### config.mk
export PLATFORM = ihp-sg13g2
export DESIGN_NAME = alu_rs
export DESIGN_NICKNAME = d
export VERILOG_FILES = /design/src/rtl/alu_rs_pkg.sv /design/src/rtl/alu_rs_lowbit_sel.sv /design/src/rtl/alu_rs.sv
export SDC_FILE = /design/constraint.sdc
export NUM_CORES = 2
export LEC_CHECK = 0
export ABC_AREA = 1
export BUFFER_PORTS_ARGS = -buffer_cell sg13g2_buf_2
export CORE_MARGIN = 30
export CORE_UTILIZATION = 57
export CTS_CLUSTER_SIZE = 6
export DETAILED_ROUTE_END_ITERATION = 16
export PLACE_DENSITY = 0.8
export SYNTH_ARGS = -nofsm -noshare
export SYNTH_HDL_FRONTEND = slang
export SYNTH_HIERARCHICAL = 1
export SYNTH_SLANG_ARGS = --single-unit
### constraint.sdc
create_clock -name clk -period 2.3 [get_ports clk]
set_input_delay 0.23 -clock clk [delete_from_list [all_inputs] [get_ports clk]]
set_output_delay 0.23 -clock clk [all_outputs]
set_load 0.005 [all_outputs]
### src/rtl/alu_rs_pkg.sv
// rtl/alu_rs_pkg.sv - widths, tag encodings and entry types shared by the ALU reservation station
package alu_rs_pkg;

  localparam int ENTRIES = 8;
  localparam int DATA_W  = 32;
  localparam int TAG_W   = 5;
  localparam int ROOT_W  = 3;
  localparam int NAME_W  = 5;
  localparam int OP_W    = 4;
  localparam int ADDR_W  = 32;

  // Tag = {prefix, root}; prefix 00 is reserved so the all-zero tag means "value present".
  localparam logic [1:0]        TAG_PREFIX_ALU = 2'b01;
  localparam logic [1:0]        TAG_PREFIX_LS  = 2'b10;
  localparam logic [TAG_W-1:0]  TAG_FREE       = '0;
  localparam logic [DATA_W-1:0] DATA_FREE      = '0;
  localparam logic [NAME_W-1:0] NAME_FREE      = '0;
  localparam logic [OP_W-1:0]   OP_NOP         = '0;
  localparam logic [ADDR_W-1:0] ADDR_ZERO      = '0;

  typedef struct packed {
    logic [TAG_W-1:0]  tag;
    logic [DATA_W-1:0] data;
  } operand_t;

  typedef struct packed {
    logic              busy;
    logic [OP_W-1:0]   op;
    operand_t          opnd_o;
    operand_t          opnd_t;
    logic [TAG_W-1:0]  tag_w;
    logic [NAME_W-1:0] name_w;
    logic [ADDR_W-1:0] addr;
  } entry_t;

  // Capture a broadcast result into a pending operand; the ALU bus wins a tag tie.
  function automatic operand_t snoop(
    input operand_t          cur,
    input logic              alu_en,
    input logic [TAG_W-1:0]  alu_tag,
    input logic [DATA_W-1:0] alu_data,
    input logic              ls_en,
    input logic [TAG_W-1:0]  ls_tag,
    input logic [DATA_W-1:0] ls_data
  );
    snoop = cur;
    if (cur.tag != TAG_FREE) begin
      if (alu_en && alu_tag == cur.tag) begin
        snoop.tag  = TAG_FREE;
        snoop.data = alu_data;
      end else if (ls_en && ls_tag == cur.tag) begin
        snoop.tag  = TAG_FREE;
        snoop.data = ls_data;
      end
    end
  endfunction

endpackage

### src/rtl/alu_rs_lowbit_sel.sv
// rtl/alu_rs_lowbit_sel.sv - 8-bit lowest-set-bit priority encoder
module lowbit_sel (
  input  logic [7:0] bits,
  output logic [2:0] index,
  output logic       found
);

  // Scan downward so the lowest set bit is the last (winning) assignment.
  always_comb begin
    index = 3'd0;
    found = 1'b0;
    for (int i = 7; i >= 0; i--) begin
      if (bits[i]) begin
        index = i[2:0];
        found = 1'b1;
      end
    end
  end

endmodule

### src/rtl/alu_rs.sv
// rtl/alu_rs.sv - eight-entry ALU reservation station with CDB wakeup and in-order-by-index issue
module alu_rs
  import alu_rs_pkg::*;
(
  input  logic              clk,
  input  logic              rst,
  input  logic              clear,
  input  logic              ALUen,
  input  logic [DATA_W-1:0] ALUoperandO,
  input  logic [DATA_W-1:0] ALUoperandT,
  input  logic [TAG_W-1:0]  ALUtagO,
  input  logic [TAG_W-1:0]  ALUtagT,
  input  logic [TAG_W-1:0]  ALUtagW,
  input  logic [NAME_W-1:0] ALUnameW,
  input  logic [OP_W-1:0]   ALUop,
  input  logic [ADDR_W-1:0] ALUaddr,
  input  logic              enCDBalu,
  input  logic [TAG_W-1:0]  CDBaluTag,
  input  logic [DATA_W-1:0] CDBaluData,
  input  logic              enCDBls,
  input  logic [TAG_W-1:0]  CDBlsTag,
  input  logic [DATA_W-1:0] CDBlsData,
  output logic [ROOT_W-1:0] ALUfreeTag,
  output logic              ALUfull,
  output logic              exEn,
  output logic [DATA_W-1:0] exOperandO,
  output logic [DATA_W-1:0] exOperandT,
  output logic [OP_W-1:0]   exOp,
  output logic [TAG_W-1:0]  exTagW,
  output logic [NAME_W-1:0] exNameW,
  output logic [ADDR_W-1:0] exAddr
);

  entry_t              entries [ENTRIES];
  logic [ENTRIES-1:0]  busy;
  logic [ENTRIES-1:0]  ready;
  logic [ROOT_W-1:0]   free_idx, rdy_idx;
  logic                free_found, rdy_found;
  logic [ENTRIES-1:0]  disp_mask, issue_mask;
  entry_t              new_entry;

  always_comb begin
    busy  = '0;
    ready = '0;
    for (int i = 0; i < ENTRIES; i++) begin
      busy[i]  = entries[i].busy;
      ready[i] = entries[i].busy && entries[i].opnd_o.tag == TAG_FREE
                                 && entries[i].opnd_t.tag == TAG_FREE;
    end
  end

  lowbit_sel u_free_sel (.bits(~busy), .index(free_idx), .found(free_found));
  lowbit_sel u_rdy_sel  (.bits(ready), .index(rdy_idx),  .found(rdy_found));

  assign ALUfreeTag = free_idx;
  assign ALUfull    = ~free_found;

  assign disp_mask  = (ALUen && free_found) ? (ENTRIES'(1) << free_idx) : '0;
  assign issue_mask = rdy_found ? (ENTRIES'(1) << rdy_idx) : '0;

  // Operands arriving with a tag that is on a CDB this cycle are captured on the way in.
  always_comb begin
    new_entry        = '0;
    new_entry.busy   = 1'b1;
    new_entry.op     = ALUop;
    new_entry.opnd_o = snoop({ALUtagO, ALUoperandO}, enCDBalu, CDBaluTag, CDBaluData,
                             enCDBls, CDBlsTag, CDBlsData);
    new_entry.opnd_t = snoop({ALUtagT, ALUoperandT}, enCDBalu, CDBaluTag, CDBaluData,
                             enCDBls, CDBlsTag, CDBlsData);
    new_entry.tag_w  = ALUtagW;
    new_entry.name_w = ALUnameW;
    new_entry.addr   = ALUaddr;
  end

  always_ff @(posedge clk or negedge rst) begin
    if (!rst) begin
      for (int i = 0; i < ENTRIES; i++) entries[i] <= '0;
      exEn       <= 1'b0;
      exOperandO <= DATA_FREE;
      exOperandT <= DATA_FREE;
      exOp       <= OP_NOP;
      exTagW     <= TAG_FREE;
      exNameW    <= NAME_FREE;
      exAddr     <= ADDR_ZERO;
    end else if (clear) begin
      for (int i = 0; i < ENTRIES; i++) entries[i].busy <= 1'b0;
      exEn       <= 1'b0;
      exOperandO <= DATA_FREE;
      exOperandT <= DATA_FREE;
      exOp       <= OP_NOP;
      exTagW     <= TAG_FREE;
      exNameW    <= NAME_FREE;
      exAddr     <= ADDR_ZERO;
    end else begin
      for (int i = 0; i < ENTRIES; i++) begin
        if (disp_mask[i]) begin
          entries[i] <= new_entry;
        end else begin
          entries[i].opnd_o <= snoop(entries[i].opnd_o, enCDBalu, CDBaluTag, CDBaluData,
                                     enCDBls, CDBlsTag, CDBlsData);
          entries[i].opnd_t <= snoop(entries[i].opnd_t, enCDBalu, CDBaluTag, CDBaluData,
                                     enCDBls, CDBlsTag, CDBlsData);
          if (issue_mask[i]) entries[i].busy <= 1'b0;
        end
      end
      exEn <= rdy_found;
      if (rdy_found) begin
        exOperandO <= entries[rdy_idx].opnd_o.data;
        exOperandT <= entries[rdy_idx].opnd_t.data;
        exOp       <= entries[rdy_idx].op;
        exTagW     <= entries[rdy_idx].tag_w;
        exNameW    <= entries[rdy_idx].name_w;
        exAddr     <= entries[rdy_idx].addr;
      end else begin
        exOperandO <= DATA_FREE;
        exOperandT <= DATA_FREE;
        exOp       <= OP_NOP;
        exTagW     <= TAG_FREE;
        exNameW    <= NAME_FREE;
        exAddr     <= ADDR_ZERO;
      end
    end
  end

endmodule

### After elaboration in Yosys (flattened, before gate mapping)

Index checks and enable logic that the tools add are counted.

| cells by class | value |
|---|---|
| add/subtract/negate cells | 0 |
| multipliers | 0 |
| divide/modulo/power cells | 0 |
| magnitude comparators | 1 |
| equality and inequality tests | 36 |
| shift-type cells | 2 |
| muxes and demuxes | 136 |
| bitwise gates (word level) | 4 |
| reductions and logical operators | 151 |

Operators by type and width:

| kind | number |
|---|---|
| 2-to-1 mux 37 bit | 54 |
| 2-to-1 mux 74 bit | 8 |
| binary-select mux 121 bit (select 3 bit) | 1 |
| 2-to-1 mux 120 bit | 2 |
| 2-to-1 mux 32 bit | 6 |
| == test 5 bit | 36 |
| nonzero test 5 bit | 18 |
| logical NOT 5 bit | 16 |
| nonzero test 3 bit | 24 |
| logical AND 1 bit | 53 |
| 2-to-1 mux 3 bit | 16 |
| AND reduction 3 bit | 16 |
| 2-to-1 mux 1 bit | 41 |
| nonzero test 2 bit | 16 |
| 2-to-1 mux 5 bit | 4 |
| 2-to-1 mux 8 bit | 2 |
| AND reduction 2 bit | 8 |
| << shifter 1 x 3 -> 8 bit, first input constant | 2 |
| 2-to-1 mux 4 bit | 2 |
| inverter 8 bit | 1 |
| >= comparator 4 bit, second input constant | 1 |
| inverter 3 -> 4 bit | 1 |
| inverter 1 bit | 2 |

| word-level totals | value |
|---|---|
| flip-flop bits (word level) | 1079 |
| bits in latches | 0 |
| bits in writable memories | 0 |
| memory bits (read-only) | 0 |
| input port bits | 200 |
| output and inout port bits | 115 |
| word-level logic and storage cells | 409 |
| memories kept | 0 |

### Depth between registers and ports, before layout

| depth | value |
|---|---|
| depth in word-level cells | 17 |
| depth in mapped cells | 21 |
| depth with buffers taken out | 16 |

### Hierarchy

The synthesis kept the hierarchy.

Modules (own cells, without submodules):

| module | times used | cells each | area each (µm²) | sequential area each (µm²) |
|---|---|---|---|---|
| alu_rs | 1 | 8994 | 122518.5 | 52858.9 |
| lowbit_sel | 2 | 21 | 205.0 | 0.0 |

### Worst setup path after synthesis

OpenSTA, ideal clock, no wires.

| path | value |
|---|---|
| path type | reg-to-reg |
| start point | register entries[78] (netlist name) |
| end point | register exOperandO[12] |
| setup time | 125 ps |
| arrival time | 1706 ps |
| data required time | 2175 ps |
| setup slack | 469 ps |
| cell stages (with the launch flop) | 18 |
| buffers on the path | 5 |
| clock period less this slack | 1831 ps |
| cell sequence | dfrbpq_1 -> buf_1 -> nor3_1 -> nand3_1 -> nor3_1 -> nand2_2 -> nand2_2 -> nand2_2 -> nand2_2 -> nand2_2 -> a21oi_2 -> nor2_1 -> buf_2 -> buf_2 -> buf_2 -> buf_1 -> a221oi_1 -> a21oi_1 |

| on the way | value |
|---|---|
| longest elaborated chain between the ends | 16 |
| elaborated cells between the ends (all ways) | 24 |
| classes of those cells | 21 x mux; 1 x bitwise; 2 x reduce/logical |

RTL lines:

| what | RTL line | text |
|---|---|---|
| start, declared | alu_rs.sv:34 | `entry_t entries [ENTRIES];` |
| start signal, assigned by index | alu_rs.sv:97 | `entries[i] <= new_entry;` |
| logical NOT 5 bit | alu_rs.sv:48 | `&& entries[i].opnd_t.tag == TAG_FREE;` |
| logical AND 1 bit | alu_rs.sv:48 |  |
| net ready[7] | alu_rs.sv:36 | `logic [ENTRIES-1:0] ready;` |
| 2-to-1 mux 3 bit (8 in series) | alu_rs_lowbit_sel.sv:13 | `if (bits[i]) begin` |
| net rdy_idx[0] | alu_rs.sv:37 | `logic [ROOT_W-1:0] free_idx, rdy_idx;` |
| inverter 3 -> 4 bit (not written as such) | alu_rs.sv:108 | `exOperandO <= entries[rdy_idx].opnd_o.data;` |
| binary-select mux 121 bit (select 3 bit) | alu_rs.sv:108 |  |
| 2-to-1 mux 120 bit (2 in series) | -- |  |
| 2-to-1 mux 32 bit | alu_rs.sv:107 | `if (rdy_found) begin` |
| 2-to-1 mux 32 bit | alu_rs.sv:85 | `end else if (clear) begin` |
| end signal, assigned | alu_rs.sv:108 |  |
| end, declared | alu_rs.sv:26 | `output logic [DATA_W-1:0] exOperandO,` |

The timed path passes the listed nets, and every way through them passes these cells. The select of a mux whose other input is x is not followed.
A chain may end at the register's enable or synchronous reset.

### Worst setup path in the final report

| path | value |
|---|---|
| start point | register entries[199] (netlist name) |
| end point | register exAddr[14] |

| on the way | value |
|---|---|
| longest elaborated chain between the ends | 15 |
| elaborated cells between the ends (all ways) | 22 |
| classes of those cells | 19 x mux; 1 x bitwise; 2 x reduce/logical |

RTL lines:

| what | RTL line | text |
|---|---|---|
| logical NOT 5 bit | alu_rs.sv:48 |  |
| logical AND 1 bit | alu_rs.sv:48 |  |
| net ready[6] | alu_rs.sv:36 |  |
| 2-to-1 mux 3 bit (7 in series) | alu_rs_lowbit_sel.sv:13 |  |
| net rdy_idx[1] | alu_rs.sv:37 |  |
| inverter 3 -> 4 bit (not written as such) | alu_rs.sv:113 | `exAddr <= entries[rdy_idx].addr;` |
| binary-select mux 121 bit (select 3 bit) | alu_rs.sv:113 |  |
| 2-to-1 mux 120 bit (not written as such) (2 in series) | alu_rs.sv:113 |  |
| 2-to-1 mux 32 bit | alu_rs.sv:107 |  |
| 2-to-1 mux 32 bit | alu_rs.sv:85 |  |
| end signal, assigned | alu_rs.sv:113 |  |
| end, declared | alu_rs.sv:31 | `output logic [ADDR_W-1:0] exAddr` |

The timed path passes the listed nets, and every way through them passes these cells. The select of a mux whose other input is x is not followed.

==> summary.md <==
| Metric | Value |
|---|---|
| Global-route wire length before repair | 545.6 mm |
| Congestion Overflow GR | 0 |
| Max Cap Viol | 0 |
| Slew @ Worst Pin | 0.6407 ns |
| Initial Util | 0.5743 |
| Hold Path Class | in -> reg |
| Max-fanout violation count | 1 |
| Via count | 73710 |
| Total wire length | 381.2 mm |
| Antenna Nets Post-Route | 0 |
| Drt first pass iters | 8 |
| WL per Instance | 37.44 um |
| Dpl hpwl | 295.0 mm |
| Top FF cell, synth | dfrbpq_1 |
| Combinational share of power | 0.121 |
| CTS tree | built |
| Type of origin of the critical path | register |
| Family with the most delay on the worst path | simple AND/OR/NAND/NOR gates |
| GPL Wtd Cong | 0.6317 |
| Status | complete, but fails checks |
| Die W | 524.4 um |
| FMAX | 446.8 MHz |
| Req. time, crit path | 2.60 ns |
| Synth cell types | 33 |
| Clock tree sinks | 1079 |
| Final setup fails | 0 |
| Critical path class | reg -> reg |
| Post-synthesis sequential area ratio | 0.4300 |
| Post-Syn Area | 122900 um^2 |
| Largest net degree at the start of global routing | 17 |
| TritonCTS Buffers | 229 |
| Vias per cell | 7.240 |
| Mapped Nets | 9236 |
| Die ar. | 275000 um^2 |
| Final min period | 2.238 ns |
| Drt drc | 0 |
| # Taps | 0 |
| Clock Skews | 0.02540 ns |
| Gate Count Post-Synth | 9036 |
| CP cell instances | nor3_1 > nand3_1 > nor3_1 > buf_1 > o21ai_1 > a21oi_2 > nor2b_1 > buf_2 > buf_2 > buf_8 > buf_2 > a22oi_1 > nand3_1 > nand2_1 > a21oi_1 |
| Max Slew Vio Count | 0 |
| Area growth, synth to finish | 13.40% |
| Clock share of power | 0.358 |
| Clock tree buffer depth | 4 |
| Pwr dens | 439.8 nW/um^2 |
| First DRT Iteration DRCs | 8233 |
| Initial antenna violation count | 4 |
| DP Worst Slack | -0.1041 ns |
| Switching pwr | 13.02 mW |
| Fillers | 10420 |
| CTS Root Cell | buf_16 |
| Leak | 5615 nW |
| Largest stage delay on the critical path | 0.23 ns |
| Fin nets | 10370 |
| Syn Area/Cell | 13.61 um^2 |
| IO Count | 315 |
| Post-route setup slack | 0.06188 ns |
| CTS clk-pin slew, worst paths | 0.03 ns |
| Clk Latency, worst-skew pair | 0.44 ns |
| Vias in the first global route | 68180 |
| Fin crit share | 0.9731 |
| Register share of total power | 0.520 |
| Die height | 524.4 um |
| CP Data Arrival Time | 2.54 ns |
| Ys Warns | 5 |
| Crit Path Max Fanout | 8 |
| Total GRT Usage | 0.1713 |
| Core box area | 214100 um^2 |
| Slowest stage cell, crit path | dfrbpq_1 |
| Share of post-route cells with drive strength above 1 | 0.1310 |
| Worst setup EP type | register |
| R2r setup slk | 0.06 ns |
| Worst vdd ir | 16.09 mV |
| Violated checks | max-fanout violations |
| Row cnt | 122 |
| CP dominant cell by count | buf_2 |
| Fin. Hold Viols | 0 |
| Max-slew headroom | 0.7445 |
| I/O Buffers | 314 |
| Buf/Inv on CP | 5 |
| Yosys reg bits | 1079 |
| Clock H-tree levels | 5 |
| Internal Power | 48.28 mW |
| Switch share | 0.2124 |
| Setup TNS | 0 ns |
[cells in the mapped netlist (110+ instances only)]
library cell / instances / area [um^2]
a22oi_1: 307 / 3331
nor2_1: 1198 / 8695
nand2_2: 314 / 3418
buf_1: 356 / 2584
buf_4: 196 / 2845
a21oi_1: 906 / 8219
buf_2: 322 / 2921
nand3_1: 934 / 8473
dfrbpq_1: 1079 / 52860
o21ai_1: 378 / 3429
inv_1: 219 / 1192
nand2_1: 2241 / 16260
a221oi_1: 110 / 1597
buf_8: 117 / 2760
[worst paths after layout]
path | to | start | cells past startpoint
worst max-delay path | exAddr[14]$_DFF_PN0_ | entries[199]$_DFFE_PN0P_ | 15
worst min-delay path | entries[300]$_DFFE_PN0P_ | ALUoperandT[16] | 5
worst max register to register | exAddr[14]$_DFF_PN0_ | entries[199]$_DFFE_PN0P_ | 15
worst min register to register | entries[941]$_DFFE_PN0P_ | entries[941]$_DFFE_PN0P_ | 2
max in group asynchronous | entries[240]$_DFFE_PN0P_ | rst | 5
min in group asynchronous | exOperandO[9]$_DFF_PN0_ | rst | 1
[metrics by stage]
stage | hold slack [ns] | std cells | instance area, um^2 | total power [mW] | utilization
after floorplan | 0.2712 | 9036 | 122900 | 36.29 | -
after global placement | 0.2830 | 9877 | 127500 | 38.52 | 0.5957
after detailed placement | 0.2838 | 9880 | 127500 | 38.86 | 0.5958
after CTS | 0.001541 | 10150 | 138900 | 60.65 | 0.6489
after global routing | 0.01480 | 10180 | 139400 | 62.58 | 0.6513
final | 0.1208 | 10180 | 139400 | 61.31 | 0.6513
[state kept, by name, indices dropped and copies added (netlist names)]
name and flops:
entries 960, exAddr 32, exOperandO 32, exOperandT 32, busy 8, exNameW 5
exTagW 5, exOp 4, exEn 1
[final cells by class]
class	count	area (um^2)	area share
Clock buffer	241	10930	0.07842
Antenna cell	3	16.33	0.0001171
Multi-Input combinational cell	6717	57290	0.4109
Timing Repair Buffer	1899	16910	0.1213
Inverter	241	1399	0.01003
Clock inverter	1	5.443	0.00003904
Sequential cell	1079	52860	0.3792
[power groups by stage]
stage               clock (mW)  sequential [mW]  combinational [mW]
CTS                       21.8             31.8                7.08
finish                    22.0             31.9                7.44
global route              22.5             32.1                8.01
global placement             0             31.9                6.65
floorplan                    0             31.2                5.06
detailed placement           0             31.9                6.92
[placed cells by master (no fill, tap or decap), types with 12 or more instances in the layout]
| master | n |
|---|---|
| nor2_2 | 33 |
| nor3_2 | 15 |
| xnor2_1 | 13 |
| xor2_1 | 83 |
| buf_4 | 65 |
| nor3_1 | 49 |
| a21oi_1 | 904 |
| buf_1 | 1177 |
| a221oi_1 | 110 |
| inv_2 | 16 |
| nand2b_1 | 78 |
| nor2b_1 | 20 |
| o21ai_1 | 378 |
| nand2_1 | 2241 |
| buf_2 | 538 |
| a21oi_2 | 14 |
| buf_16 | 241 |
| nor2_1 | 1193 |
| nand2_2 | 314 |
| dlygate4sd3_1 | 36 |
| nand3_1 | 934 |
| inv_1 | 218 |
| and2_1 | 12 |
| a22oi_1 | 307 |
| dfrbpq_1 | 1079 |
| buf_8 | 83 |
[per-layer routing]
layer,wire length [um],vias up,GRT usage
Metal5,7613,-,0.007380
Metal4,51740,517,0.03011
Metal3,168900,6316,0.2784
Metal2,152900,34080,0.3803
Metal1,-,32800,-
[tightest hold or removal path, stage by stage]
cell and delay (ns):
buf_2 0.09, inv_1 0.04, nand2_1 0.05, nand3_1 0.04, a21oi_1 0.05
[cells by family (layout without fill, tap and decap cells)]
group,count (synthesis),count (layout),synth area share
buffers and inverters,1240,2382,0.1047
xor gates and xnor gates,96,96,0.01134
other,0,3,0
and+or+nand+nor,4901,4901,0.3170
AOI/OAI and AO/OA,1720,1720,0.1370
DFF,1079,1079,0.4300
[repair_timing]
item / 4_1_cts / 5_1_grt
hold endpoints to repair: 119 / 51
setup buffers: 0 / 20
resized for setup: 6 / 27
pin swaps: 0 / 5
gates cloned: 0 / 0
hold buffers: 25 / 11
endpoints found under the setup margin: 52 / 225
No activity file was read; power rests on OpenSTA's default activity.
